### src/rtl/udp_pack_pkg.sv
// Shared types and constants for the UDP payload packer.
package udp_pack_pkg;

    typedef enum logic [1:0] {
        IDLE = 2'd0,
        FILL = 2'd1,
        SEND = 2'd2
    } state_e;

    localparam int unsigned PAYLOAD_BITS    = 960;
    localparam int unsigned MAX_BYTES_LIMIT = 120;
    localparam int unsigned CNT_W           = 7;
    localparam int unsigned IDLE_W          = 16;
    localparam int unsigned LEN_W           = 16;
    localparam int unsigned MSB_W           = 10;

    // Top bit of byte slot k; byte 0 lands in the payload MSB.
    function automatic logic [MSB_W-1:0] byte_msb(input logic [CNT_W-1:0] k);
        return MSB_W'(PAYLOAD_BITS - 1 - 8 * 32'(k));
    endfunction

endpackage

### src/rtl/pack_idle_timer.sv
// Loadable/clearable saturating counter with a terminal-count flag.
module pack_idle_timer
    import udp_pack_pkg::*;
#(
    parameter int unsigned     W        = IDLE_W,
    parameter logic [W-1:0]    TC_VALUE = '1
) (
    input  logic         clk,
    input  logic         rst_n,
    input  logic         clear_i,
    input  logic         load_i,
    input  logic [W-1:0] load_val_i,
    input  logic         inc_i,
    output logic         tc_c
);

    logic [W-1:0] count_q;
    logic [W-1:0] count_d;

    always_ff @(posedge clk or negedge rst_n) begin
        if (!rst_n) begin
            count_q <= '0;
        end else begin
            count_q <= count_d;
        end
    end

    // Clear wins over load; increment stops at all-ones.
    always_comb begin
        count_d = count_q;
        if (clear_i) begin
            count_d = '0;
        end else if (load_i) begin
            count_d = load_val_i;
        end else if (inc_i && (count_q != '1)) begin
            count_d = count_q + W'(1);
        end
    end

    assign tc_c = (count_q == TC_VALUE);

endmodule

### src/rtl/udp_payload_packer.sv
// Packs a byte stream MSB-first into one wide UDP payload word and holds it
// until the transmitter acknowledges; flushes on last, full, or idle timeout.
module udp_payload_packer
    import udp_pack_pkg::*;
#(
    parameter int unsigned DATA_W         = 961,
    parameter int unsigned MAX_BYTES      = 120,
    parameter int unsigned TIMEOUT_CYCLES = 50000
) (
    input  logic              clk,
    input  logic              rstn,
    input  logic              in_valid,
    input  logic [7:0]        in_data,
    input  logic              in_last,
    output logic              in_ready,
    output logic              udp_send_data_valid,
    input  logic              udp_send_data_ack,
    output logic [DATA_W-1:0] udp_send_data,
    output logic [15:0]       udp_send_data_length,
    output logic              busy,
    output logic              ack_spurious
);

    localparam logic              TIMEOUT_EN = (TIMEOUT_CYCLES != 0);
    localparam logic [IDLE_W-1:0] TC_VALUE   = TIMEOUT_EN ? IDLE_W'(TIMEOUT_CYCLES - 1) : '0;
    localparam logic [CNT_W-1:0]  MAX_CNT    = CNT_W'(MAX_BYTES);

    state_e                  state_q, state_d;
    logic [CNT_W-1:0]        cnt_q, cnt_d;
    logic [PAYLOAD_BITS-1:0] buf_q, buf_d;
    logic [LEN_W-1:0]        len_q, len_d;
    logic                    valid_q, valid_d;
    logic                    ready_q, ready_d;
    logic                    busy_q, busy_d;
    logic                    spur_q, spur_d;

    logic                    accept;
    logic                    idle_inc;
    logic                    idle_tc;
    logic                    timeout;
    logic [CNT_W-1:0]        cnt_inc;
    logic [MSB_W-1:0]        wr_msb;

    assign accept   = in_valid & ready_q;
    assign idle_inc = (state_q == FILL) & ~accept;
    assign timeout  = TIMEOUT_EN & idle_inc & idle_tc;
    assign cnt_inc  = cnt_q + CNT_W'(1);
    assign wr_msb   = byte_msb(cnt_q);

    pack_idle_timer #(
        .W        (IDLE_W),
        .TC_VALUE (TC_VALUE)
    ) u_idle_timer (
        .clk        (clk),
        .rst_n      (rstn),
        .clear_i    (accept | (state_q != FILL)),
        .load_i     (1'b0),
        .load_val_i ('0),
        .inc_i      (idle_inc),
        .tc_c       (idle_tc)
    );

    always_ff @(posedge clk or negedge rstn) begin
        if (!rstn) begin
            state_q <= IDLE;
        end else begin
            state_q <= state_d;
        end
    end

    always_ff @(posedge clk or negedge rstn) begin
        if (!rstn) begin
            cnt_q   <= '0;
            buf_q   <= '0;
            len_q   <= '0;
            valid_q <= 1'b0;
            ready_q <= 1'b0;
            busy_q  <= 1'b0;
            spur_q  <= 1'b0;
        end else begin
            cnt_q   <= cnt_d;
            buf_q   <= buf_d;
            len_q   <= len_d;
            valid_q <= valid_d;
            ready_q <= ready_d;
            busy_q  <= busy_d;
            spur_q  <= spur_d;
        end
    end

    // An ack outside SEND (including the FILL->SEND cycle) never moves the FSM.
    always_comb begin
        state_d = state_q;
        cnt_d   = cnt_q;
        buf_d   = buf_q;
        len_d   = len_q;
        spur_d  = spur_q | (udp_send_data_ack & (state_q != SEND));
        unique case (state_q)
            IDLE: begin
                if (accept) begin
                    buf_d[wr_msb -: 8] = in_data;
                    cnt_d              = CNT_W'(1);
                    if (in_last || (MAX_BYTES == 1)) begin
                        state_d = SEND;
                        len_d   = LEN_W'(1);
                    end else begin
                        state_d = FILL;
                    end
                end
            end
            FILL: begin
                if (accept) begin
                    buf_d[wr_msb -: 8] = in_data;
                    cnt_d              = cnt_inc;
                    if (in_last || (cnt_inc == MAX_CNT)) begin
                        state_d = SEND;
                        len_d   = LEN_W'(cnt_inc);
                    end
                end else if (timeout) begin
                    state_d = SEND;
                    len_d   = LEN_W'(cnt_q);
                end
            end
            SEND: begin
                if (udp_send_data_ack) begin
                    state_d = IDLE;
                    cnt_d   = '0;
                    buf_d   = '0;
                    len_d   = '0;
                end
            end
            default: begin
                state_d = IDLE;
            end
        endcase
        valid_d = (state_d == SEND);
        ready_d = (state_d != SEND);
        busy_d  = (state_d != IDLE);
    end

    assign in_ready             = ready_q;
    assign udp_send_data_valid  = valid_q;
    assign udp_send_data        = DATA_W'({1'b0, buf_q});
    assign udp_send_data_length = len_q;
    assign busy                 = busy_q;
    assign ack_spurious         = spur_q;

endmodule

### config.mk
export PLATFORM = asap7
export DESIGN_NAME = udp_payload_packer
export DESIGN_NICKNAME = d
export VERILOG_FILES = /design/src/rtl/udp_pack_pkg.sv /design/src/rtl/pack_idle_timer.sv /design/src/rtl/udp_payload_packer.sv
export SDC_FILE = /design/constraint.sdc
export NUM_CORES = 2
export LEC_CHECK = 0
export BUFFER_PORTS_ARGS = -buffer_cell BUFx2_ASAP7_75t_R
export CORE_MARGIN = 1.5
export CORE_UTILIZATION = 62
export CORNER = TC
export CTS_BUF_LIST = BUFx4_ASAP7_75t_R
export DETAILED_ROUTE_END_ITERATION = 10
export PLACE_DENSITY = 0.89
export SLEW_MARGIN = 10
export SYNTH_ARGS = -nofsm -noshare
export SYNTH_HDL_FRONTEND = slang
export SYNTH_SLANG_ARGS = --single-unit
### constraint.sdc
# times in ps, capacitances in fF
create_clock -name clk -period 640 [get_ports clk]
set_clock_uncertainty 20 [all_clocks]
set_input_delay 64 -clock clk [delete_from_list [all_inputs] [get_ports clk]]
set_output_delay 64 -clock clk [all_outputs]
set_load 2 [all_outputs]
* After elaboration in Yosys (flattened, before gate mapping)
Index checks and enable logic that the tools add are counted.
Word-level totals: bits in latches 0, bits of input ports 13, output and inout bits 981, memory bits (read-only) 0, RAM bits 0, flip-flop bits (word level) 1005, memories 0
Cells by class: shift operators 2, reductions and logical operators 11, bitwise logic cells 7, mux-type cells 24, $mul 0, divide/modulo/power cells 0, magnitude comparators 0, $add $sub $neg 4, eq/ne operators 16
Operators by type and width (count):
- $mux W960 | 2
- $pmux W960 S2 | 1
- $shift A8 B12 Y967 const A | 1
- $shiftx A8 B12 Y967 | 1
- $bwmux W960 | 1
- $mux W16 | 8
- $pmux W16 S3 | 1
- $mux W7 | 3
- $pmux W7 S3 | 1
- $add A16 B1 Y16 const B | 1
- $eq A16 B16 Y1 const B | 1
- $ne A16 B16 Y1 const B | 1
- $mux W2 | 6
- $ne A2 B2 Y1 const B | 6
- $neg A10 Y12 | 1
- $sub A10 B10 Y10 const A | 1
- $add A7 B1 Y7 const B | 1
- $eq A7 B7 Y1 const B | 1
- $pmux W2 S3 | 1
- $reduce_and A6 Y1 | 1
- $reduce_bool A2 Y1 | 3
- $and A1 B1 Y1 | 4
- $eq A2 B2 Y1 const B | 2
- $ne A2 B1 Y1 const B | 2
- other kinds (12) | 13

* Depth between registers and ports, before layout
depth in word-level cells 8, depth in mapped cells 10, gate-level depth less buffers 6

* Hierarchy
Synthesis repeated with hierarchy kept, for this count alone.
Unflattened totals: cells, all modules 3870, area total of the unflattened synthesis 630.381 um^2
Modules (own cells, without submodules):
- udp_payload_packer | cells each 3743, area an instance 613.395 um^2, instances 1
- pack_idle_timer | cells each 127, area an instance 16.986 um^2, instances 1

* Worst setup path before layout
Ideal clock, no wire load.
path type reg2reg, start reg cnt_q[4], end reg buf_q[433], period minus slack after synthesis 343.9 ps, slack 296.1 ps, cell stages (with the launch flop) 9, library setup time 27.9 ps, arrival time 296.1 ps, cells stage by stage DFFASRHQNx1 BUFx2 NAND2x1 BUFx2 NOR2x1 BUFx2 AO21x1 BUFx3 OAI22x1
Between the ends: word-level cells in the longest chain between the ends 6
Ends and longest elaborated chain:
- start, declared | line udp_payload_packer.sv:29 | logic [CNT_W-1:0] cnt_q, cnt_d;
- start signal, assigned | line udp_payload_packer.sv:81 | cnt_q <= cnt_d;
- $sub A10 B10 Y10 (*) | line udp_pack_pkg.sv:19 | return MSB_W'(PAYLOAD_BITS - 1 - 8 * 32'(k));
- $neg A10 Y12 (*) | line udp_payload_packer.sv:101, udp_payload_packer.sv:113
- $shiftx A8 B12 Y967 or $shift A8 B12 Y967 (tied branches) | line udp_payload_packer.sv:101, udp_payload_packer.sv:113
- $bwmux W960 (*) | line udp_payload_packer.sv:101, udp_payload_packer.sv:113
- $mux W960 (*) | line udp_payload_packer.sv:100, udp_payload_packer.sv:112
- $pmux W960 S2 (*) | line udp_payload_packer.sv:98 | unique case (state_q)
- end signal, assigned | line udp_payload_packer.sv:82 | buf_q <= buf_d;
- end, declared | line udp_payload_packer.sv:30 | logic [PAYLOAD_BITS-1:0] buf_q, buf_d;
Mark *: on every way between the ends. The rest lies on a longest branch, timed or not. The select of a mux whose other input is x is not followed. A chain may end at the register's enable or synchronous reset.

* Worst setup path after layout
start reg state_q[1], end reg buf_q[493]
Between the ends: word-level cells in the longest chain between the ends 4
Ends and longest elaborated chain:
- start, declared | line udp_payload_packer.sv:28 | state_e state_q, state_d;
- start signal, assigned | line udp_payload_packer.sv:67 | state_q <= state_d;
- $eq A2 B1 Y1 or $logic_not A2 Y1 (tied branches) | line udp_payload_packer.sv:98
- $reduce_or A2 Y1 (no line)
- $ne A2 B1 Y1 (no line) or $reduce_bool A2 Y1 (tied branches)
- $reduce_and A3 Y1 (no line)
Several ways; a longest one is shown, not always the timed one.

==> impl_metrics.json <==
{
  "status": "completed",
  "synth_cell_types": 36,
  "nets": 5789,
  "syn_area_um2": 627,
  "die_h_um": 34.8,
  "core_um2": 1000,
  "clk_latency_ps": 127,
  "worst_pin_slew_ps": 278,
  "final.setup.worst_slack_ps": 98.6,
  "syn2layout_area_growth_pct": 21.5,
  "final_util_pct": 76.0,
  "cts_tree": "done",
  "viasPerCell": 8.33,
  "stdcell_area_um2": 762,
  "leakage_nw": 538,
  "initial_core_util_pct": 62.5,
  "hold_violations": 0,
  "crit_arrival_ps": 629,
  "fmax_mhz": 1850,
  "ys.flop_type": "DFFASRHQNx1",
  "slew_headroom_pct": 13.1,
  "ys_seq_elements": 995,
  "crit_path_end_kind": "flip-flop",
  "cp_max_fo": 29,
  "postCtsSetupBuffers": 0,
  "firstDrtPassIters": 7,
  "hp-class": "in2reg",
  "clkSinkCount": 995,
  "ys_seq_area_share_pct": 60.1,
  "drive_gt1_share_pct": 25.7,
  "io_pins": 994,
  "fin_tns_setup_ps": 0,
  "numCtsBuffers": 164,
  "cp.required_ps": 728,
  "synthTopCellsByArea": "DFFASRHQNx1, OAI22x1, INVx1, AO32x1, BUFx2",
  "antenna_cells": 0,
  "route.detailed.drc": 0,
  "htree_levels": 4,
  "nFillCells": 4222,
  "startpoint": "state_q[1]",
  "async_reset_ff_share_pct": 100,
  "yosys_warnings": 1,
  "routed_wl_mm": 20.9,
  "overflow": 0,
  "port_buffers": 983,
  "worst-setup-path-type": "reg2reg",
  "rsz0062_at_grt": "false",
  "cp-endpoint": "buf_q[493]",
  "rrSetupSlack_ps": 99,
  "drt_iter0_markers": 1922,
  "place_ws_ps": 119,
  "dieArea_um2": 1210,
  "gp_congestion": 0.621,
  "postSynthCellCount": 3869,
  "grt_pass1_wl_mm": 29.4,
  "setup_violations": 0,
  "ant_nets": 0,
  "fp.dieW_um": 34.8,
  "wl_per_cell_um": 3.39,
  "grt_max_degree": 117,
  "slew_violations": 0,
  "clk_pin_slew_ps": 18,
  "ff2ff_path_depth": 7,
  "root_buffer": "BUFx4",
  "p_per_area_nw_per_um2": 4570,
  "avgSynthCellArea_um2": 0.162,
  "grt_usage_pct": 19.9,
  "r2r-end": "buf_q[493]",
  "synth_top_cell_by_area": "DFFASRHQNx1",
  "drv_cap": 0,
  "first_global_vias": 43624,
  "peakVddDrop_mv": 3.19,
  "dr_total_vias": 51456,
  "rr_startpoint": "state_q[1]",
  "hpwl_mm": 15.1,
  "period_share_pct": 84.6,
  "whs_path_depth": 4,
  "startpoint_type": "flip-flop",
  "period_needed_ps": 541,
  "clockBufferDepth": 3,
  "rows": 117,
  "synth.top_cell.area_share_pct": 60.1,
  "postCtsHoldBufs": 37,
  "post_dp_cell_area_um2": 732
}
## Yosys cell counts, types with 16 or more instances
| master | instances |
|---|---|
| BUFx2 | 305 |
| OA21x2 | 18 |
| AND2x2 | 70 |
| AO22x2 | 16 |
| AO22x1 | 22 |
| OAI22x1 | 568 |
| DFFASRHQNx1 | 995 |
| NOR2x1 | 75 |
| AND4x1 | 16 |
| AO32x1 | 303 |
| AND3x1 | 54 |
| OR2x2 | 26 |
| INVx1 | 1009 |
| OAI21x1 | 18 |
| OR3x1 | 61 |
| NAND2x1 | 57 |
| BUFx3 | 28 |
| AO21x1 | 159 |
## state kept, by name, indices dropped and copies added (netlist names)
| name | count |
|---|---|
| state_q | 2 |
| busy | 1 |
| u_idle_timer.count_q | 16 |
| ack_spurious | 1 |
| in_ready | 1 |
| udp_send_data_length | 7 |
| buf_q | 960 |
| cnt_q | 7 |
## worst max-delay path, stage by stage (launching register included)
cell and delay (ps):
DFFASRHQNx1 55, BUFx3 50, INVx2 41, OR3x1 65
NAND2x1 105, BUFx3 58, AND2x2 64, AO32x1 41
## per-layer routing
| metal | GRT usage [%] | routed length [µm] | vias up |
|---|---|---|---|
| M6 | 0.0501 | 44 | 2 |
| M4 | 12.1 | 4890 | 1207 |
| M3 | 39.3 | 9980 | 7744 |
| M5 | 6.37 | 1140 | 56 |
| M1 | - | - | 15727 |
| M2 | 41.2 | 4870 | 26720 |
| M7 | 0 | 0 | - |
## report_power, final
part           total (mW)  internal, mW  switching, mW
clock                1.35         0.679          0.668
sequential           1.14          1.09         0.0489
combinational       0.997         0.197          0.800
total                3.49          1.97           1.52
## placed cells by master (no fill, tap or decap), drive strengths merged, types with 57 or more instances in the layout
| master | count |
|---|---|
| AO32 | 303 |
| OR3 | 61 |
| TIEHI | 995 |
| DFFASRHQN | 995 |
| AO21 | 159 |
| INV | 1048 |
| NAND2 | 57 |
| NOR2 | 75 |
| OAI22 | 568 |
| AND2 | 70 |
| BUF | 1315 |
## layout make-up
class	instances	area [µm²]	share of cell area (%)
Sequential cell	995	377	49.5
Multi-Input combinational cell	1524	181	23.7
Timing Repair Buffer	1074	80.5	10.6
Inverter	1012	44.3	5.81
Tie cell	1005	44.0	5.77
Clock buffer	241	24.6	3.23
Tap cell	293	8.54	1.12
Clock inverter	36	2.22	0.291
## cell families (layout without fill, tap and decap cells)
| kind of cell | Yosys count | count (layout) | share of synthesized area (%) |
|---|---|---|---|
| flip-flops | 995 | 995 | 60.1 |
| buffers and inverters | 1348 | 2363 | 11.1 |
| other | 2 | 1005 | 0.0139 |
| AO/OA/AOI/OAI | 1128 | 1128 | 23.0 |
| AND/OR/NAND/NOR | 384 | 384 | 5.49 |
| XOR/XNOR | 12 | 12 | 0.311 |
## how the worst min path moves through the flow
stage / startpoint / end
global placement: buf_q[791] / buf_q[791]
detailed placement: buf_q[791] / buf_q[791]
global route: in_data[7] / buf_q[919]
floorplan: rstn / ack_spurious
CTS: in_data[1] / buf_q[785]
finish: in_data[7] / buf_q[919]
## through the flow
step           power, mW  hold slack, ps  std cells
2_1_floorplan       1.93            22.8       4872
4_1_cts             3.44           0.204       6174
3_5_place_dp        2.13            36.6       5860
3_3_place_gp        2.13            36.2       5860
5_1_grt             3.55            1.45       6180
6_report            3.49            13.0       6180
No activity file was read; power rests on OpenSTA's default activity.
